===== config.mk =====
export PLATFORM = asap7
export DESIGN_NAME = ctrl_pipe_flat
export DESIGN_NICKNAME = d
export VERILOG_FILES = /design/src/rtl/riscv_pkg.sv /design/src/rtl/ctrl_pipe_if.sv /design/src/rtl/ctrl_pipe_hazard_unit.sv /design/src/rtl/ctrl_pipe.sv /design/src/flat_wrapper.sv
export SDC_FILE = /design/constraint.sdc
export NUM_CORES = 1
export LEC_CHECK = 0
export ABC_AREA = 0
export BUFFER_PORTS_ARGS = -buffer_cell BUFx2_ASAP7_75t_R
export CAP_MARGIN = 20
export CORE_AREA = 2.5 2.5 8.8 9
export CORNER = WC
export DETAILED_ROUTE_END_ITERATION = 7
export DIE_AREA = 0 0 11.3 11.5
export GPL_ROUTABILITY_DRIVEN = 0
export PLACE_DENSITY = 0.78
export SYNTH_ARGS = -nofsm -noshare
export SYNTH_HDL_FRONTEND = slang
export SYNTH_SLANG_ARGS = --single-unit
export TNS_END_PERCENT = 20

===== constraint.sdc =====
# times in ps, capacitances in fF
create_clock -name clk -period 490 [get_ports clk]
set_clock_uncertainty 10 [all_clocks]
set_input_delay 24.5 -clock clk [delete_from_list [all_inputs] [get_ports clk]]
set_output_delay 24.5 -clock clk [all_outputs]
set_load 0.5 [all_outputs]

===== src/rtl/riscv_pkg.sv =====
// Shared control encodings and inter-stage bundles for the pipeline control path.
// Holds ResultSrc/forward/ALU codes, the register-address width and the E/M/W bundles.
package riscv_pkg;

   localparam int REGW = 5;

   typedef enum logic [1:0] {
      RES_ALU = 2'b00,
      RES_MEM = 2'b01,
      RES_PC4 = 2'b10
   } res_src_e;

   localparam logic [1:0] FWD_RF = 2'b00;
   localparam logic [1:0] FWD_W  = 2'b01;
   localparam logic [1:0] FWD_M  = 2'b10;

   localparam logic [2:0] ALU_ADD = 3'b000;
   localparam logic [2:0] ALU_SUB = 3'b001;
   localparam logic [2:0] ALU_AND = 3'b010;
   localparam logic [2:0] ALU_OR  = 3'b011;
   localparam logic [2:0] ALU_SLT = 3'b101;

   typedef struct packed {
      logic [1:0]      result_src;
      logic            mem_write;
      logic            branch;
      logic            jump;
      logic            alu_src;
      logic            reg_write;
      logic [2:0]      alu_ctrl;
      logic [REGW-1:0] rs1;
      logic [REGW-1:0] rs2;
      logic [REGW-1:0] rd;
   } id_ex_t;

   typedef struct packed {
      logic            reg_write;
      logic [1:0]      result_src;
      logic            mem_write;
      logic [REGW-1:0] rd;
   } ex_mem_t;

   typedef struct packed {
      logic            reg_write;
      logic [1:0]      result_src;
      logic [REGW-1:0] rd;
   } mem_wb_t;

   // A producer only matters if it really writes a non-x0 register.
   function automatic logic hit(
      input logic [REGW-1:0] rs,
      input logic [REGW-1:0] rd,
      input logic            we
   );
      return we && (rd != '0) && (rs == rd);
   endfunction

endpackage


===== src/rtl/ctrl_pipe_if.sv =====
// Decode-to-datapath control bundle: decoded D-stage control in, staged control,
// branch decision and hazard controls out. master = decoder/datapath, slave = ctrl_pipe.
interface ctrl_pipe_if;
   import riscv_pkg::*;

   logic [1:0]      ResultSrcD;
   logic            MemWriteD;
   logic            BranchD;
   logic            JumpD;
   logic            ALUSrcD;
   logic            RegWriteD;
   logic [2:0]      ALUControlD;
   logic [REGW-1:0] Rs1D;
   logic [REGW-1:0] Rs2D;
   logic [REGW-1:0] RdD;
   logic            ZeroE;

   logic [2:0]      ALUControlE;
   logic            ALUSrcE;
   logic            PCSrcE;
   logic            MemWriteM;
   logic            RegWriteW;
   logic [1:0]      ResultSrcW;
   logic [REGW-1:0] RdW;
   logic [1:0]      ForwardAE;
   logic [1:0]      ForwardBE;
   logic            StallF;
   logic            StallD;
   logic            FlushD;
   logic            FlushE;

   modport master (
      output ResultSrcD, MemWriteD, BranchD, JumpD, ALUSrcD,
      output RegWriteD, ALUControlD, Rs1D, Rs2D, RdD, ZeroE,
      input  ALUControlE, ALUSrcE, PCSrcE, MemWriteM,
      input  RegWriteW, ResultSrcW, RdW, ForwardAE, ForwardBE,
      input  StallF, StallD, FlushD, FlushE
   );

   modport slave (
      input  ResultSrcD, MemWriteD, BranchD, JumpD, ALUSrcD,
      input  RegWriteD, ALUControlD, Rs1D, Rs2D, RdD, ZeroE,
      output ALUControlE, ALUSrcE, PCSrcE, MemWriteM,
      output RegWriteW, ResultSrcW, RdW, ForwardAE, ForwardBE,
      output StallF, StallD, FlushD, FlushE
   );

endinterface


===== src/rtl/ctrl_pipe_hazard_unit.sv =====
// hazard_unit: combinational stall/flush/forward generation from D/E/M/W addresses.
// In: rs1d/rs2d, rs1e/rs2e, rde/rdm/rdw + reg writes, resultsrce, pcsrce. FORWARD_EN selects mode.
module hazard_unit
   import riscv_pkg::*;
(
   input  logic [REGW-1:0] rs1d,
   input  logic [REGW-1:0] rs2d,
   input  logic [REGW-1:0] rs1e,
   input  logic [REGW-1:0] rs2e,
   input  logic [REGW-1:0] rde,
   input  logic [REGW-1:0] rdm,
   input  logic [REGW-1:0] rdw,
   input  logic            regwritee,
   input  logic            regwritem,
   input  logic            regwritew,
   input  logic [1:0]      resultsrce,
   input  logic            pcsrce,
   output logic [1:0]      forwardae,
   output logic [1:0]      forwardbe,
   output logic            stallf,
   output logic            stalld,
   output logic            flushd,
   output logic            flushe
);

   logic stall;

`ifdef FORWARD_EN
   // M is the younger producer, so it wins over W.
   function automatic logic [1:0] fwd_sel(input logic [REGW-1:0] rs);
      if (hit(rs, rdm, regwritem))
         return FWD_M;
      else if (hit(rs, rdw, regwritew))
         return FWD_W;
      else
         return FWD_RF;
   endfunction

   always_comb begin
      forwardae = fwd_sel(rs1e);
      forwardbe = fwd_sel(rs2e);
   end

   // Only a load in E cannot be forwarded in time.
   always_comb begin
      stall = 1'b0;
      if (resultsrce == RES_MEM)
         stall = hit(rs1d, rde, regwritee)
               | hit(rs2d, rde, regwritee);
   end
`else
   logic unused_fwd;
   assign unused_fwd = ^{rs1e, rs2e, rdw, regwritew, resultsrce};

   assign forwardae = FWD_RF;
   assign forwardbe = FWD_RF;

   // W needs nothing: the regfile writes on the falling edge.
   always_comb begin
      stall = hit(rs1d, rde, regwritee)
            | hit(rs2d, rde, regwritee)
            | hit(rs1d, rdm, regwritem)
            | hit(rs2d, rdm, regwritem);
   end
`endif

   // A taken branch kills the stalled instruction anyway, so it wins.
   assign stallf = stall & ~pcsrce;
   assign stalld = stall & ~pcsrce;
   assign flushd = pcsrce;
   assign flushe = pcsrce | stall;

endmodule


===== src/rtl/ctrl_pipe.sv =====
// ctrl_pipe: stages decoded control through E/M/W, resolves PCSrcE, hosts hazard_unit.
// Ports: clk, reset (sync, active high), bus (ctrl_pipe_if.slave). FORWARD_EN enables forwarding.
module ctrl_pipe
   import riscv_pkg::*;
(
   input  logic      clk,
   input  logic      reset,
   ctrl_pipe_if.slave bus
);

   id_ex_t  d_in;
   id_ex_t  e_q;
   ex_mem_t m_q;
   mem_wb_t w_q;

   logic pcsrce;
   logic flushe;

   always_comb begin
      d_in            = '0;
      d_in.result_src = bus.ResultSrcD;
      d_in.mem_write  = bus.MemWriteD;
      d_in.branch     = bus.BranchD;
      d_in.jump       = bus.JumpD;
      d_in.alu_src    = bus.ALUSrcD;
      d_in.reg_write  = bus.RegWriteD;
      d_in.alu_ctrl   = bus.ALUControlD;
      d_in.rs1        = bus.Rs1D;
      d_in.rs2        = bus.Rs2D;
      d_in.rd         = bus.RdD;
   end

   always_ff @(posedge clk) begin
      if (reset) begin
         e_q <= '0;
         m_q <= '0;
         w_q <= '0;
      end else begin
         e_q <= flushe ? '0 : d_in;
         m_q <= '{reg_write:  e_q.reg_write,
                  result_src: e_q.result_src,
                  mem_write:  e_q.mem_write,
                  rd:         e_q.rd};
         w_q <= '{reg_write:  m_q.reg_write,
                  result_src: m_q.result_src,
                  rd:         m_q.rd};
      end
   end

   assign pcsrce = (e_q.branch & bus.ZeroE) | e_q.jump;

   hazard_unit u_hz (
      .rs1d       (bus.Rs1D),
      .rs2d       (bus.Rs2D),
      .rs1e       (e_q.rs1),
      .rs2e       (e_q.rs2),
      .rde        (e_q.rd),
      .rdm        (m_q.rd),
      .rdw        (w_q.rd),
      .regwritee  (e_q.reg_write),
      .regwritem  (m_q.reg_write),
      .regwritew  (w_q.reg_write),
      .resultsrce (e_q.result_src),
      .pcsrce     (pcsrce),
      .forwardae  (bus.ForwardAE),
      .forwardbe  (bus.ForwardBE),
      .stallf     (bus.StallF),
      .stalld     (bus.StallD),
      .flushd     (bus.FlushD),
      .flushe     (flushe)
   );

   assign bus.FlushE      = flushe;
   assign bus.PCSrcE      = pcsrce;
   assign bus.ALUControlE = e_q.alu_ctrl;
   assign bus.ALUSrcE     = e_q.alu_src;
   assign bus.MemWriteM   = m_q.mem_write;
   assign bus.RegWriteW   = w_q.reg_write;
   assign bus.ResultSrcW  = w_q.result_src;
   assign bus.RdW         = w_q.rd;

endmodule


===== src/flat_wrapper.sv =====
// flat-port wrapper written by rule: the top's interface ports become plain ports
module ctrl_pipe_flat import riscv_pkg::*;
  (clk, reset, bus_ResultSrcD, bus_MemWriteD, bus_BranchD, bus_JumpD, bus_ALUSrcD, bus_RegWriteD, bus_ALUControlD, bus_Rs1D, bus_Rs2D, bus_RdD, bus_ZeroE, bus_ALUControlE, bus_ALUSrcE, bus_PCSrcE, bus_MemWriteM, bus_RegWriteW, bus_ResultSrcW, bus_RdW, bus_ForwardAE, bus_ForwardBE, bus_StallF, bus_StallD, bus_FlushD, bus_FlushE);
  ctrl_pipe_if bus_i ();
  input  logic clk;
  input  logic reset;
  input wire logic [$bits(bus_i.ResultSrcD)-1:0] bus_ResultSrcD;
  input wire logic [$bits(bus_i.MemWriteD)-1:0] bus_MemWriteD;
  input wire logic [$bits(bus_i.BranchD)-1:0] bus_BranchD;
  input wire logic [$bits(bus_i.JumpD)-1:0] bus_JumpD;
  input wire logic [$bits(bus_i.ALUSrcD)-1:0] bus_ALUSrcD;
  input wire logic [$bits(bus_i.RegWriteD)-1:0] bus_RegWriteD;
  input wire logic [$bits(bus_i.ALUControlD)-1:0] bus_ALUControlD;
  input wire logic [$bits(bus_i.Rs1D)-1:0] bus_Rs1D;
  input wire logic [$bits(bus_i.Rs2D)-1:0] bus_Rs2D;
  input wire logic [$bits(bus_i.RdD)-1:0] bus_RdD;
  input wire logic [$bits(bus_i.ZeroE)-1:0] bus_ZeroE;
  output wire logic [$bits(bus_i.ALUControlE)-1:0] bus_ALUControlE;
  output wire logic [$bits(bus_i.ALUSrcE)-1:0] bus_ALUSrcE;
  output wire logic [$bits(bus_i.PCSrcE)-1:0] bus_PCSrcE;
  output wire logic [$bits(bus_i.MemWriteM)-1:0] bus_MemWriteM;
  output wire logic [$bits(bus_i.RegWriteW)-1:0] bus_RegWriteW;
  output wire logic [$bits(bus_i.ResultSrcW)-1:0] bus_ResultSrcW;
  output wire logic [$bits(bus_i.RdW)-1:0] bus_RdW;
  output wire logic [$bits(bus_i.ForwardAE)-1:0] bus_ForwardAE;
  output wire logic [$bits(bus_i.ForwardBE)-1:0] bus_ForwardBE;
  output wire logic [$bits(bus_i.StallF)-1:0] bus_StallF;
  output wire logic [$bits(bus_i.StallD)-1:0] bus_StallD;
  output wire logic [$bits(bus_i.FlushD)-1:0] bus_FlushD;
  output wire logic [$bits(bus_i.FlushE)-1:0] bus_FlushE;
  assign bus_i.ResultSrcD = bus_ResultSrcD;
  assign bus_i.MemWriteD = bus_MemWriteD;
  assign bus_i.BranchD = bus_BranchD;
  assign bus_i.JumpD = bus_JumpD;
  assign bus_i.ALUSrcD = bus_ALUSrcD;
  assign bus_i.RegWriteD = bus_RegWriteD;
  assign bus_i.ALUControlD = bus_ALUControlD;
  assign bus_i.Rs1D = bus_Rs1D;
  assign bus_i.Rs2D = bus_Rs2D;
  assign bus_i.RdD = bus_RdD;
  assign bus_i.ZeroE = bus_ZeroE;
  assign bus_ALUControlE = bus_i.ALUControlE;
  assign bus_ALUSrcE = bus_i.ALUSrcE;
  assign bus_PCSrcE = bus_i.PCSrcE;
  assign bus_MemWriteM = bus_i.MemWriteM;
  assign bus_RegWriteW = bus_i.RegWriteW;
  assign bus_ResultSrcW = bus_i.ResultSrcW;
  assign bus_RdW = bus_i.RdW;
  assign bus_ForwardAE = bus_i.ForwardAE;
  assign bus_ForwardBE = bus_i.ForwardBE;
  assign bus_StallF = bus_i.StallF;
  assign bus_StallD = bus_i.StallD;
  assign bus_FlushD = bus_i.FlushD;
  assign bus_FlushE = bus_i.FlushE;
  ctrl_pipe u_core (.clk(clk), .reset(reset), .bus(bus_i));
endmodule

===== asap7_excerpts/config.mk =====
# Excerpt of asap7/config.mk
# A value set with ?= is a default, which the design's own settings replace.
export DONT_USE_CELLS          = *x1p*_ASAP7* *xp*_ASAP7*
export DONT_USE_CELLS          += SDF* ICG*
export IO_PLACER_H             ?= M4
export IO_PLACER_V             ?= M5
export PLACE_DENSITY ?= 0.60
export MIN_ROUTING_LAYER       ?= M2
export MIN_CLK_ROUTING_LAYER   ?= M4
export MAX_ROUTING_LAYER       ?= M7

===== asap7_excerpts/tech.lef =====
# Excerpt of asap7/lef/asap7_tech_1x_201209.lef
LAYER M2
  TYPE ROUTING ;
  DIRECTION HORIZONTAL ;
  WIDTH 0.018 ;
  PITCH 0.045 0.036 ;
END M2
LAYER M3
  TYPE ROUTING ;
  DIRECTION VERTICAL ;
  PITCH 0.036 ;
  WIDTH 0.018 ;
END M3
LAYER M4
  TYPE ROUTING ;
  DIRECTION HORIZONTAL ;
  PITCH 0.048 ;
  WIDTH 0.024 ;
END M4
LAYER M5
  TYPE ROUTING ;
  DIRECTION VERTICAL ;
  PITCH 0.048 ;
  WIDTH 0.024 ;
END M5
LAYER M6
  TYPE ROUTING ;
  DIRECTION HORIZONTAL ;
  PITCH 0.064 ;
  WIDTH 0.032 ;
END M6
LAYER M7
  TYPE ROUTING ;
  DIRECTION VERTICAL ;
  PITCH 0.064 ;
  WIDTH 0.032 ;
  TYPE ROUTING ;
  DIRECTION VERTICAL ;
END M7
# Excerpt of asap7/lef/asap7sc7p5t_28_R_1x_220121a.lef
SITE asap7sc7p5t
  CLASS CORE ;
  SIZE 0.054 BY 0.270 ;
END asap7sc7p5t

===== asap7_excerpts/setRC.tcl =====
# Excerpt of asap7/setRC.tcl
# kohm/um and fF/um, for estimates until the routed wires are extracted.
set_layer_rc -layer M2 -resistance 4.62311E-02 -capacitance 1.84542E-01
set_layer_rc -layer M3 -resistance 3.63251E-02 -capacitance 1.53955E-01
set_layer_rc -layer M4 -resistance 2.03083E-02 -capacitance 1.89434E-01
set_layer_rc -layer M5 -resistance 1.93005E-02 -capacitance 1.71593E-01
set_layer_rc -layer M6 -resistance 1.18619E-02 -capacitance 1.76146E-01
set_layer_rc -layer M7 -resistance 1.25311E-02 -capacitance 1.47030E-01
set_wire_rc -signal -resistance 3.23151E-02 -capacitance 1.73323E-01
set_wire_rc -clock -resistance 5.13971E-02 -capacitance 1.44549E-01

===== asap7_excerpts/cells.lib =====
/* Excerpt of the cell library that the flow read, with its values unchanged. It holds, for a
   selection of cell families, the type with the most instances after synthesis of run 1. It also
   covers part of the worst setup path after synthesis of run 1. Delay tables are given for some
   arcs of that path. Units and nominal conditions, the same in each file, are given once. Other
   cells, attributes and tables are omitted. */
/* asap7/lib/NLDM/asap7sc7p5t_INVBUF_RVT_SS_nldm_220122.lib.gz */
library (asap7sc7p5t_INVBUF_RVT_SS_nldm_211120) {
  delay_model : table_lookup;
  capacitive_load_unit (1,ff);
  leakage_power_unit : "1pW";
  time_unit : "1ps";
  voltage_unit : "1V";
  nom_temperature : 100;
  nom_voltage : 0.63;
  operating_conditions (PVT_0P63V_100C) {
    process : 1;
    temperature : 100;
    voltage : 0.63;
  }
  cell (INVx1_ASAP7_75t_R) {
    area : 0.04374;
    leakage_power () {
      value : 707.158;
    }
    pin (Y) {
      direction : output;
      function : "!A";
    }
    pin (A) {
      direction : input;
      capacitance : 0.578766;
    }
  }
}
/* asap7/lib/NLDM/asap7sc7p5t_SEQ_RVT_SS_nldm_220123.lib */
library (asap7sc7p5t_SEQ_RVT_SS_nldm_220123) {
  cell (DFFHQNx1_ASAP7_75t_R) {
    area : 0.2916;
    leakage_power () {
      value : 3148.24;
    }
    pin (QN) {
      direction : output;
      function : "IQN";
    }
    pin (CLK) {
      direction : input;
      capacitance : 0.446638;
    }
    pin (D) {
      direction : input;
      capacitance : 0.524726;
    }
    ff (IQN,IQNN) {
      clocked_on : "CLK";
      next_state : "!D";
    }
  }
}
/* asap7/lib/NLDM/asap7sc7p5t_SIMPLE_RVT_SS_nldm_211120.lib.gz */
library (asap7sc7p5t_SIMPLE_RVT_SS_nldm_211120) {
  lu_table_template (delay_template_7x7_x1) {
    variable_1 : input_net_transition;
    variable_2 : total_output_net_capacitance;
  }
  cell (AND5x1_ASAP7_75t_R) {
    area : 0.11664;
    pin (Y) {
      direction : output;
      function : "(A * B * C * D * E)";
      timing () {
        related_pin : "D";
        timing_sense : positive_unate;
        timing_type : combinational;
        cell_fall (delay_template_7x7_x1) {
          index_1 ("5, 10, 20, 40, 80, 160, 320");
          index_2 ("5.76, 11.52, 23.04, 46.08, 92.16, 184.32, 368.64");
          values ( \
            "57.6325, 85.8001, 141.705, 253.181, 475.959, 921.135, 1811.35", \
            "59.3078, 87.4689, 143.378, 254.854, 477.633, 922.809, 1813.02", \
            "62.8315, 91.0176, 146.921, 258.395, 481.178, 926.48, 1816.55", \
            "70.1828, 98.3642, 154.269, 265.75, 488.532, 933.709, 1823.92", \
            "82.8294, 111.037, 166.937, 278.455, 501.149, 946.358, 1836.6", \
            "100.494, 128.807, 184.713, 296.258, 519.051, 964.224, 1854.4", \
            "124.083, 152.56, 208.681, 320.327, 542.991, 988.057, 1878.26" \
          );
        }
      }
    }
    pin (A) {
      direction : input;
      capacitance : 0.481024;
    }
    pin (B) {
      direction : input;
      capacitance : 0.433086;
    }
    pin (C) {
      direction : input;
      capacitance : 0.431762;
    }
    pin (D) {
      direction : input;
      capacitance : 0.431474;
    }
    pin (E) {
      direction : input;
      capacitance : 0.469494;
    }
  }
  cell (NOR2x1_ASAP7_75t_R) {
    area : 0.08748;
    leakage_power () {
      value : 1352.53;
    }
    pin (Y) {
      direction : output;
      function : "(!A * !B)";
    }
    pin (A) {
      direction : input;
      capacitance : 0.940205;
    }
    pin (B) {
      direction : input;
      capacitance : 0.955654;
    }
  }
  cell (OR5x1_ASAP7_75t_R) {
    area : 0.11664;
    pin (Y) {
      direction : output;
      function : "(A) + (B) + (C) + (D) + (E)";
      timing () {
        related_pin : "D";
        timing_sense : positive_unate;
        timing_type : combinational;
        cell_fall (delay_template_7x7_x1) {
          index_1 ("5, 10, 20, 40, 80, 160, 320");
          index_2 ("0.72, 1.44, 2.88, 5.76, 11.52, 23.04, 46.08");
          values ( \
            "69.546, 76.6316, 87.8139, 105.88, 136.812, 193.92, 305.612", \
            "70.6704, 77.7571, 88.9359, 107.023, 137.926, 195.044, 306.767", \
            "72.6214, 79.7066, 90.896, 108.955, 139.894, 196.992, 308.696", \
            "75.9131, 82.9926, 94.1743, 112.245, 143.154, 200.287, 311.997", \
            "81.584, 88.6694, 99.8168, 117.873, 148.839, 205.947, 317.661", \
            "89.0666, 96.4455, 108.16, 126.682, 158.154, 215.469, 327.197", \
            "99.0578, 106.962, 119.133, 138.457, 170.528, 228.652, 341.015" \
          );
        }
      }
    }
    pin (A) {
      direction : input;
      capacitance : 0.483058;
    }
    pin (B) {
      direction : input;
      capacitance : 0.434739;
    }
    pin (C) {
      direction : input;
      capacitance : 0.433194;
    }
    pin (D) {
      direction : input;
      capacitance : 0.434474;
    }
    pin (E) {
      direction : input;
      capacitance : 0.47167;
    }
  }
  cell (XNOR2x2_ASAP7_75t_R) {
    area : 0.16038;
    leakage_power () {
      value : 3279.96;
    }
    pin (Y) {
      direction : output;
      function : "(A * B) + (!A * !B)";
    }
    pin (A) {
      direction : input;
      capacitance : 0.902191;
    }
    pin (B) {
      direction : input;
      capacitance : 0.858791;
    }
  }
}

### Word-level counts from Yosys, hierarchy flattened

Index checks and enable logic that the tools add are counted.

* output and inout port bits: 22
* flip-flop bits (word level): 32

* bitwise logic cells: 8
* reductions and logical operators: 9
* equality and inequality tests: 4

Operator list (number)
* $eq A5 B5 Y1: 4
* $reduce_bool A5 Y1: 2
* $logic_and A1 B1 Y1: 6
* $or A1 B1 Y1: 5
* $and A1 B1 Y1: 2
* $reduce_or A2 Y1: 1
* $not A1 Y1: 1

### Longest topological paths before layout

Gate-level depths: netlist of run 1.

* word-level depth: 8
* mapped depth: 5
* gate-level depth less buffers: 4

### Cells and area by module

Synthesis of run 1 repeated with hierarchy kept, for this count alone.

* cells, all modules: 169
* area total of the unflattened synthesis: 24.611 um2

By module, submodules not included
* ctrl_pipe: instances 1, area an instance 19.756 um2, seq. area each 12.247 um2, cells each 131
* hazard_unit: instances 1, area an instance 4.855 um2, seq. area each 0.000 um2, cells each 38

### Least setup slack after synthesis of run 1

Ideal clock, no wire load.

* path type: register to register
* from: register u_core.m_q[0] in the netlist's numbering
* to: register u_core.e_q, in the netlist u_core.bus.ALUControlE[1]
* library setup time: 8.9 ps
* data arrival time: 387.9 ps
* cell stages (with the launch flop): 6
* path slack: 83.2 ps
* cell sequence: DFFHQNx1 -> XNOR2x2 -> OR5x1 -> AO221x1 -> BUFx2 -> AND5x1

* word-level cells in the longest chain between the ends: 7
* elaborated cells between the ends (all ways): 10

Ends and longest elaborated chain
* from (decl): line ctrl_pipe.sv:13 `ex_mem_t m_q;`
* from (signal assigned): line ctrl_pipe.sv:40 `m_q <= '{reg_write: e_q.reg_write,`
* $reduce_bool A5 Y1: line riscv_pkg.sv:55 `return we && (rd != '0) && (rs == rd);`
* $logic_and A1 B1 Y1 (2 in a row): line riscv_pkg.sv:55
* $or A1 B1 Y1: line ctrl_pipe_hazard_unit.sv:62 `| hit(rs1d, rdm, regwritem)`
* $or A1 B1 Y1 *: line ctrl_pipe_hazard_unit.sv:63 `| hit(rs2d, rdm, regwritem);`
* $or A1 B1 Y1 *: line ctrl_pipe_hazard_unit.sv:71 `assign flushe = pcsrce | stall;`
* $reduce_or A2 Y1 (no source line) *
* to (signal assigned): line ctrl_pipe.sv:39 `e_q <= flushe ? '0 : d_in;`
* to (decl): line ctrl_pipe.sv:12 `id_ex_t e_q;`

Every way passes the cells marked *; elsewhere a longest branch is shown, timed or not.
A chain may end at the register's enable or synchronous reset.

### Worst setup path after layout of run 1

* from: register u_core.m_q[0] in the netlist's numbering
* to: output port bus_StallF

* word-level cells in the longest chain between the ends: 6
* elaborated cells between the ends (all ways): 9

Ends and longest elaborated chain
* $reduce_bool A5 Y1: line riscv_pkg.sv:55
* $logic_and A1 B1 Y1 (2 in a row): line riscv_pkg.sv:55
* $or A1 B1 Y1: line ctrl_pipe_hazard_unit.sv:62
* $or A1 B1 Y1 *: line ctrl_pipe_hazard_unit.sv:63
* $and A1 B1 Y1 *: line ctrl_pipe_hazard_unit.sv:68 `assign stallf = stall & ~pcsrce;`
* to (decl): line flat_wrapper.sv:27 `output wire logic [$bits(bus_i.StallF)-1:0] bus_StallF;`

Marked as above.

### Use of the excerpt's cells after synthesis of run 1

Cells by type
* DFFHQNx1: number 32, area of all instances 9.331 um2
* XNOR2x2: number 20, area of all instances 3.208 um2
* NOR2x1: number 17, area of all instances 1.487 um2
* INVx1: number 16, area of all instances 0.700 um2
* AND5x1: number 15, area of all instances 1.750 um2
* OR5x1: number 4, area of all instances 0.467 um2
* types not in the excerpt (8): number 25, area of all instances 2.347 um2
* total: number 129, area of all instances 19.289 um2

### Slew, load and delay along the worst setup path after synthesis of run 1

Ideal clock, no wire load.

* path type: register to register
* clock arrival at the launching flip-flop: 0.0 ps

Arcs
* DFFHQNx1: timing arc CLK -> QN, edges rise -> rise, input transition 0.0 ps, load 3.95 fF, arc delay 95.1 ps, arrival at the output 95.1 ps
* XNOR2x2: timing arc A -> Y, edges rise -> fall, input transition 73.0 ps, load 0.43 fF, arc delay 65.5 ps, arrival at the output 160.6 ps
* OR5x1: timing arc D -> Y, edges fall -> fall, input transition 14.9 ps, load 1.18 fF, arc delay 76.2 ps, arrival at the output 236.7 ps
* AO221x1: timing arc A2 -> Y, edges fall -> fall, input transition 31.3 ps, load 2.61 fF, arc delay 63.2 ps, arrival at the output 299.9 ps
* BUFx2: timing arc A -> Y, edges fall -> fall, input transition 38.3 ps, load 4.21 fF, arc delay 47.7 ps, arrival at the output 347.6 ps
* AND5x1: timing arc D -> Y, edges fall -> fall, input transition 28.4 ps, load 0.52 fF, arc delay 40.3 ps, arrival at the output 387.9 ps

* data arrival time: 387.9 ps
* data required time: 471.1 ps
* path slack: 83.2 ps

==> flow_summary_export.csv, run 1 <==
group,metric,value,unit
sta,setup_viol,0,
cts,clock_sinks,32,
logic_synthesis,syn-cell-area,19.3,µm²
global_routing,grt_pass1_vias,1425,
cts,tritoncts,"done",
worst_setup_path,path_buf_inv,1,
pwr,p_int,0.0947,mW
sta,fin_setup_tns,0,ps
drt,vias_per_cell,5.51,
pwr,power_frac_clock,29.3,%
cells_and_area,fin_nets,231,
drt,drt_pre_antenna_iters,4,
logic_synthesis,syn-instance-count,129,
worst_setup_path,crit_chain,"XNOR2x2 -> OR5x1 -> AOI221x1 -> OA21x2 -> BUFx2",
logic_synthesis,yosysWarnings,1,
cells_and_area,antennaDiodeCount,0,
place,port-buffer-count,45,
run,drv_cap,0,
logic_synthesis,synth_area_leaders,"DFFHQNx1 48%, XNOR2x2 17%, AND5x1 9.1%",
drt,drc,0,
pwr,p_sw,0.0292,mW
worst_setup_path,critPathKind,"reg -> out",
pwr,seqPwrFrac,53.4,%
worst_setup_path,slowest_delay,109,ps
worst_setup_path,path_max_fanout,5,
global_routing,grtUsageTotal,4.18,%
logic_synthesis,synth_top_area_share,48.4,%
drt,drt_iter0_markers,37,
logic_synthesis,yosys.area.top_type,"DFFHQNx1",
sta,timing.max_slew.rel_slack,51.8,%
logic_synthesis,synth.distinct_cells,14,
pwr,total_power,0.124,mW
floorplanning,core_area,38.6,µm²
global_routing,grt_overflow,0,
logic_synthesis,yosysSeqAreaShare,48.4,%
pwr,leakage,285,nW
sta,finalHoldViolations,0,
sta,tightestPinTransition,154,ps
floorplanning,dieArea,130,µm²
sta,max_freq,2.15,GHz
status,outcome,"finished clean",
cells_and_area,synthToLayoutAreaGrowth,35.5,%
sta,period_share,95.0,%
logic_synthesis,ys_ff_latch,32,
pwr,vdd_drop_max,1.74,mV
floorplanning,core.rowCount,23,
drt,ant_nets,0,
floorplanning,start_util,50.0,%
pwr,comb_power_share,17.3,%
worst_setup_path,cp-start-kind,"register",
drt,vias,1378,
cts,root_buffer,"BUFx2",
drt,drt-total-wl,427,µm
drt,wl_per_cell,1.71,µm
floorplanning,die_y,11.5,µm
cells_and_area,drive_above_1_share,53.4,%
worst_setup_path,crit_required,456,ps
sta,slew_violations,0,
sta,rsz0062_at_grt,"no",
worst_setup_path,cpLargestDelayFamily,"flip-flops",
global_routing,grt_max_degree,19,
worst_setup_path,end_kind,"output pin",
sta,layout_min_cycle_time,466,ps
place,dp_hpwl,327,µm
pwr,p_sw_share,23.5,%
floorplanning,die-width,11.3,µm
worst_setup_path,cp_slowest_cell,"DFFHQNx1",
cts,cts_buffers,5,
worst_setup_path,cp_data_arrival_time,431,ps
logic_synthesis,syn_area_per_cell,0.150,µm²
cts,insertion_delay,76,ps
cts,clkSlewWorstSetupHoldPaths,46,ps
cts,clk_path_buf_depth,2,
floorplanning,io_pins,50,
cts,h-tree-depth,2,
global_routing,grt_pass1_wl,666,µm
pwr,power_density,4750,mW/mm²
hold_path,min_path_type,"in -> reg",
timing repair:
action | CTS | global route
resized for setup | 0 | 0
hold endpoints to repair | 22 | 0
setup buffers | 0 | 3
setup endpoints to repair | 0 | 2
hold buffers | 31 | 0
area by class of cell:
type | count | area [µm²]
timing repair buffer | 79 | 5.76
sequential | 32 | 9.33
multi-input combinational | 65 | 8.11
fill | 186 | 12.4
inverter | 16 | 0.700
tap | 46 | 1.34
clock buffer | 7 | 0.642
tie | 4 | 0.175
clock inverter | 1 | 0.0729
placed cells by master, fill, tap and decap left out, drive strengths merged, types with 4 or more instances in the layout:
cell    instances
DFFHQN         32
NOR2           17
AND5           15
INV            17
BUF            86
TIELO           4
XNOR2          20
OR5             4
sequential cells by signal, summed over array words and instances (netlist names):
signal	cells
u_core.e_q	11
u_core.m_q	8
u_core.bus.RdW	5
u_core.bus.ALUControlE	3
u_core.bus.ResultSrcW	2
u_core.bus.ALUSrcE	1
u_core.bus.MemWriteM	1
u_core.bus.RegWriteW	1
per-layer routing:
| metal | wire, µm | GRT usage [%] | vias up |
|---|---|---|---|
| M7 | 0 | 0 | - |
| M6 | 0 | 0 | 0 |
| M1 | - | - | 574 |
| M4 | 43 | 2.57 | 36 |
| M5 | 62 | 3.91 | 0 |
| M3 | 197 | 8.27 | 76 |
| M2 | 123 | 5.95 | 692 |
power by group through the flow:
stage	Combinational (mW)	Sequential [mW]	Clock (mW)
2_1_floorplan	0.0131	0.0686	0
3_3_place_gp	0.0176	0.0688	0
3_5_place_dp	0.0178	0.0689	0
4_1_cts	0.0210	0.0664	0.0371
5_1_grt	0.0227	0.0665	0.0387
6_report	0.0215	0.0663	0.0364
through the flow:
step / setup slack [ps] / hold slack, ps / std cells / util (%) / cell area, µm²
final: 24.3 / 16.9 / 250 / 67.8 / 26.1
after global routing: 0.882 / 11.8 / 250 / 67.8 / 26.1
after CTS: 10.8 / 13.4 / 247 / 67.2 / 25.9
after detailed placement: 66.5 / 53.5 / 208 / 59.5 / 22.9
after global placement: 71.7 / 53.2 / 208 / 59.5 / 22.9
after floorplan: 83.2 / 27.0 / 132 / - / 19.4
logic make-up (layout without fill, tap and decap cells):
group | count (synthesis) | count (layout) | share of synthesized area, %
XOR/XNOR | 20 | 20 | 16.6
AO/OA/AOI/OAI | 6 | 6 | 4.69
AND/OR/NAND/NOR | 39 | 39 | 20.7
flip-flops | 32 | 32 | 48.4
buffers and inverters | 31 | 103 | 9.37
other | 1 | 4 | 0.227
worst min-delay path, stage by stage:
cell,delay [ps]
BUFx2,23
BUFx2,26
BUFx2,26
AND5x1,30
synth_stat cells:
library cell,number
BUFx2,14
OR5x1,4
AND5x1,15
AOI221x1,2
INVx1,16
TIELOx1,1
AO221x1,2
BUFx3,1
OA21x2,2
NOR2x1,17
OR3x1,1
XNOR2x2,20
DFFHQNx1,32
AND4x1,2
worst paths after layout:
check / cells past startpoint / start / slack (ps) / end
setup reg to reg: 4 / u_core.e_q[0] / 56 / u_core.e_q[1]
hold / removal: 4 / bus_RdD[0] / 17 / u_core.e_q[0]
hold reg to reg: 1 / u_core.m_q[6] / 59 / u_core.bus.ResultSrcW[0]
setup / recovery: 5 / u_core.m_q[0] / 24 / bus_StallF
Power figures use the tool's default switching activity.
==> run 2, diff against run 1 <==
CORE_AREA = 2.5 2.5 8.3 9.6   (was 2.5 2.5 8.8 9)
DIE_AREA = 0 0 10.8 12.1   (was 0 0 11.3 11.5)
==> run 2 against run 1 <==
Compared with the run above:
- hold slack better by 3.6 ps
- cell count is 0.40% higher
- sequential power about the same
- worst setup slack worse by 6.5 ps
- non-clock buffer count down 3
- cell area down 0.73%
- fmax is 1.4% lower
- utilization decreased by 0.62 points
- sequential share of layout area increased by 0.26 points
==> flow_summary_export.csv, run 2 (synthesized netlist as in run 1, its figures left out) <==
group,metric,value,unit
hold_path,min_path_type,"in -> reg",
pwr,p_int,0.0916,mW
pwr,power_frac_clock,26.9,%
floorplanning,core.rowCount,25,
floorplanning,io_pins,50,
pwr,seqPwrFrac,55.5,%
pwr,p_sw_share,23.3,%
cells_and_area,regMostFlops,"u_core.e_q",
drt,vias_per_cell,5.56,
floorplanning,start_util,49.9,%
sta,max_freq,2.12,GHz
floorplanning,dieArea,131,µm²
place,dp_hpwl,346,µm
worst_setup_path,cp_data_arrival_time,438,ps
cells_and_area,fin_nets,228,
worst_setup_path,crit_chain,"XNOR2x2 -> OR5x1 -> AOI221x1 -> OA21x2 -> BUFx2",
global_routing,grt_pass1_wl,649,µm
worst_setup_path,path_max_fanout,5,
floorplanning,die_y,12.1,µm
sta,timing.max_slew.rel_slack,52.4,%
drt,wl_per_cell,1.70,µm
drt,top_layer_used,"M5",
cts,cts_setup_buffers,0,
cells_and_area,most-common-layout-cells,"83 x BUFx2, 32 x DFFHQNx1, 20 x XNOR2x2",
cells_and_area,largest_register_ffs,11,
sta,rsz0062_at_grt,"no",
sta,tightestPinTransition,152,ps
pwr,power_density,4620,mW/mm²
cts,insertion_delay,73,ps
cts,h-tree-depth,2,
drt,vias,1395,
worst_setup_path,cp-start-kind,"register",
status,outcome,"finished clean",
place,port-buffer-count,45,
global_routing,grt_overflow,0,
sta,slew_violations,0,
worst_setup_path,slowest_delay,112,ps
global_routing,grtUsageTotal,4.03,%
drt,drc,0,
worst_setup_path,crit_required,456,ps
pwr,comb_power_share,17.6,%
pwr,vdd_drop_max,2.59,mV
pwr,p_sw,0.0279,mW
drt,wl_m2,116,µm
cts,cts_buffers,5,
drt,drt_pre_antenna_iters,4,
worst_setup_path,end_kind,"output pin",
cells_and_area,synthToLayoutAreaGrowth,34.5,%
cells_and_area,layout_commonest_cell,"BUFx2",
cts,clkSlewWorstSetupHoldPaths,42,ps
cells_and_area,antennaDiodeCount,0,
sta,setup_viol,0,
worst_setup_path,critPathKind,"reg -> out",
drt,drt-total-wl,426,µm
global_routing,grt_max_degree,19,
cts,tritoncts,"done",
sta,period_share,96.4,%
sta,finalHoldViolations,0,
cts,clk_path_buf_depth,2,
drt,m4_length,48,µm
cells_and_area,fin_cells,251,
sta,fin_setup_tns,0,ps
drt,m3_length,206,µm
cells_and_area,drive_above_1_share,52.7,%
pwr,leakage,278,nW
drt,drt_iter0_markers,42,
floorplanning,core_area,38.6,µm²
sta,layout_min_cycle_time,472,ps
floorplanning,die-width,10.8,µm
worst_setup_path,cp_slowest_cell,"DFFHQNx1",
cts,clock_sinks,32,
place,dpl.cell_count,212,
cts,post_cts_resized,0,
drt,ant_nets,0,
run,drv_cap,0,
global_routing,grt_pass1_vias,1440,
cts,root_buffer,"BUFx2",
run 2: cell count changes in the layout (fill, tap and decap cells not counted), sizes merged:
cell	change
INV	-1
BUF	-2
run 2: worst paths after layout:
| path | start | endpoint | slack, ps | cells after the start |
|---|---|---|---|---|
| min | bus_ResultSrcD[1] | u_core.e_q[24] | 21 | 4 |
| max reg2reg | u_core.e_q[4] | u_core.bus.ALUControlE[1] | 52 | 4 |
| min reg2reg | u_core.m_q[7] | u_core.bus.ResultSrcW[1] | 56 | 1 |
| max | u_core.e_q[4] | bus_StallD | 18 | 5 |
run 2: metal layers:
metal  vias to the layer above  global-route usage [%]
M6                           0                       0
M1                         568                       -
M5                           0                    3.16
M2                         693                    5.56
M7                           -                       0
M3                          97                    8.43
M4                          37                    2.56
run 2: power groups by stage:
| stage | registers [mW] | clock network [mW] | logic [mW] |
|---|---|---|---|
| final | 0.0664 | 0.0322 | 0.0211 |
| after global routing | 0.0666 | 0.0344 | 0.0222 |
| after CTS | 0.0664 | 0.0326 | 0.0211 |
| after detailed placement | 0.0689 | 0 | 0.0179 |
| after global placement | 0.0688 | 0 | 0.0175 |
| after floorplan | 0.0686 | 0 | 0.0131 |
run 2: layout make-up:
class | count | area (µm²)
multi-input cells | 65 | 8.11
fillers | 198 | 12.7
repair buffers | 76 | 5.54
inverters | 16 | 0.700
well taps | 50 | 1.46
flip-flops and latches | 32 | 9.33
clock buffers | 8 | 0.627
tie cells | 4 | 0.175
run 2: worst max-delay path, delay by kind of cell (launching register included):
kind,cells,cell delay (ps)
compound gates,2,76
xor+xnor,1,68
buf+inv,1,27
flops,1,112
simple gates,1,82
run 2: stage by stage:
step	total power [mW]	cell area [µm²]	hold WS, ps	setup slack (ps)	util, %
3_3_place_gp	0.0863	23.1	53.3	69.2	59.7
3_5_place_dp	0.0868	23.1	53.6	64.3	59.7
2_1_floorplan	0.0817	19.4	27.0	83.2	-
6_report	0.120	25.9	20.5	17.8	67.1
4_1_cts	0.120	25.9	18.2	13.7	67.1
5_1_grt	0.123	25.9	16.5	0.783	67.1
run 2: what timing repair did:
item	4_1_cts	5_1_grt
setup endpoints to repair	0	0
hold buffers	31	0
hold endpoints to repair	17	0
==> run 3, diff against run 2 <==
SETUP_SLACK_MARGIN = 40.0   (was not set)
==> run 3 against run 2 <==
Compared with the run above:
- hold slack about the same
- sequential share of layout area decreased by 1.0 points
- combinational power increased by 7%
- via count increased by 1.0%
==> flow_summary_export.csv, run 3 (synthesized netlist as in run 1, its figures left out) <==
group,metric,value,unit
cells_and_area,most-common-layout-cells,"91 x BUFx2, 32 x DFFHQNx1, 20 x XNOR2x2",
sta,tightestPinTransition,151,ps
worst_setup_path,cp-start-kind,"register",
cells_and_area,antennaDiodeCount,0,
sta,setup_viol,0,
global_routing,grt_max_degree,19,
sta,fin_ws,33.7,ps
sta,hold_slack,20.5,ps
drt,drt_pre_antenna_iters,3,
drt,vias_per_cell,5.40,
sta,fin_setup_tns,0,ps
hold_path,hp-start,"bus_ResultSrcD[1]",
floorplanning,core_area,38.6,µm²
cells_and_area,synthToLayoutAreaGrowth,38.4,%
worst_setup_path,critPathKind,"reg -> out",
global_routing,grt_overflow,0,
run,drv_cap,0,
worst_setup_path,crit_chain,"XNOR2x2 -> OR5x1 -> AOI221x1 -> OA21x2 -> BUFx3",
cells_and_area,final_util,69.1,%
sta,timing.max_slew.rel_slack,52.9,%
cts,clkSlewWorstSetupHoldPaths,42,ps
cells_and_area,layout_commonest_cell,"BUFx2",
drt,drt-total-wl,437,µm
worst_setup_path,r2r_end,"u_core.bus.ALUControlE[2]",
pwr,leakage,293,nW
sta,layout_min_cycle_time,456,ps
worst_setup_path,crit_required,456,ps
pwr,power_density,4530,mW/mm²
worst_setup_path,end_kind,"output pin",
cells_and_area,drive_above_1_share,55.0,%
sta,finalHoldViolations,0,
worst_setup_path,ff2ff_path_depth,4,
cts,tritoncts,"done",
pwr,vdd_drop_max,2.17,mV
sta,period_share,93.1,%
floorplanning,start_util,49.9,%
status,outcome,"finished clean",
cells_and_area,regMostFlops,"u_core.e_q",
sta,rsz0062_at_grt,"yes",
place,dp_slack,64.3,ps
worst_setup_path,timing.rr.start,"u_core.e_q[0]",
cts,cts_buffers,5,
place,port-buffer-count,45,
cts,clk_path_buf_depth,2,
cells_and_area,fin_nets,238,
floorplanning,die_y,12.1,µm
floorplanning,dieArea,131,µm²
drt,drc,0,
drt,vias,1409,
worst_setup_path,slowest_delay,106,ps
hold_path,holdPathEnd,"u_core.e_q[24]",
worst_setup_path,cp_data_arrival_time,422,ps
worst_setup_path,path_buf_inv,1,
cts,h-tree-depth,2,
hold_path,holdPathStages,4,
global_routing,grt_pass1_wl,663,µm
sta,slew_violations,0,
global_routing,grtUsageTotal,4.09,%
hold_path,min_path_type,"in -> reg",
global_routing,grt_pass1_vias,1471,
worst_setup_path,cp_slowest_cell,"DFFHQNx1",
sta,max_freq,2.19,GHz
cts,root_buffer,"BUFx2",
floorplanning,io_pins,50,
drt,drt_iter0_markers,39,
cts,clock_sinks,32,
place,dp_hpwl,346,µm
drt,wl_per_cell,1.67,µm
worst_setup_path,r2r_setup_slack,67,ps
cts,insertion_delay,73,ps
floorplanning,core.rowCount,25,
cells_and_area,largest_register_ffs,11,
cells_and_area,layout.filler_cells,192,
floorplanning,die-width,10.8,µm
drt,ant_nets,0,
worst_setup_path,cpLargestDelayFamily,"flip-flops",
worst_setup_path,path_max_fanout,4,
==> run 3: worst max-delay path by stage <==
| stage | startpoint | endpoint | cells past startpoint |
|---|---|---|---|
| 3_5_place_dp | u_core.e_q[4] | u_core.bus.ALUControlE[0] | 4 |
| 6_report | u_core.e_q[0] | bus_StallF | 5 |
| 4_1_cts | u_core.e_q[2] | bus_StallD | 5 |
| 5_1_grt | u_core.e_q[2] | bus_StallF | 5 |
| 2_1_floorplan | u_core.m_q[0] | u_core.bus.ALUControlE[1] | 5 |
| 3_3_place_gp | u_core.m_q[0] | u_core.e_q[22] | 4 |
==> run 3: repair_timing <==
item / in CTS / in global routing
resized for setup: 2 / 0
endpoints found under the setup margin: 3 / 3
hold buffers: 31 / 0
pin swaps: 7 / 4
setup buffers: 9 / 1
hold endpoints to repair: 17 / 0
==> run 3: worst register-to-register path: stages (launching register included) <==
cell	delay, ps
DFFHQNx1	106
XNOR2x2	64
OR5x1	78
AO221x1	96
AND5x1	67
==> run 3: cell type report <==
cell class	count	area (µm²)	area share [%]
well taps	50	1.46	5.46
repair buffers	86	6.30	23.6
tie cells	4	0.175	0.655
flip-flops and latches	32	9.33	35.0
inverters	16	0.700	2.62
multi-input cells	65	8.11	30.4
clock buffers	8	0.627	2.35
==> run 3: power by group <==
part	switching (mW)	total [mW]	internal, mW
logic	0.00805	0.0226	0.0143
registers	0.00202	0.0661	0.0640
clock network	0.0182	0.0322	0.0141
==> run 3: per-stage QoR <==
| stage | std cells | total power [mW] | area [µm²] |
|---|---|---|---|
| final | 261 | 0.121 | 26.7 |
| after detailed placement | 212 | 0.0868 | 23.1 |
| after global placement | 212 | 0.0863 | 23.1 |
| after CTS | 260 | 0.121 | 26.6 |
| after floorplan | 132 | 0.0817 | 19.4 |
| after global routing | 261 | 0.124 | 26.7 |
==> run 3: per-layer routing <==
layer  up-vias  GRT usage, %  routed length (µm)
M3          86          8.63                 213
M5           0          3.07                  55
M6           0             0                   0
M2         699          5.75                 120
M4          36          2.56                  47
M1         588             -                   -
M7           -             0                   0
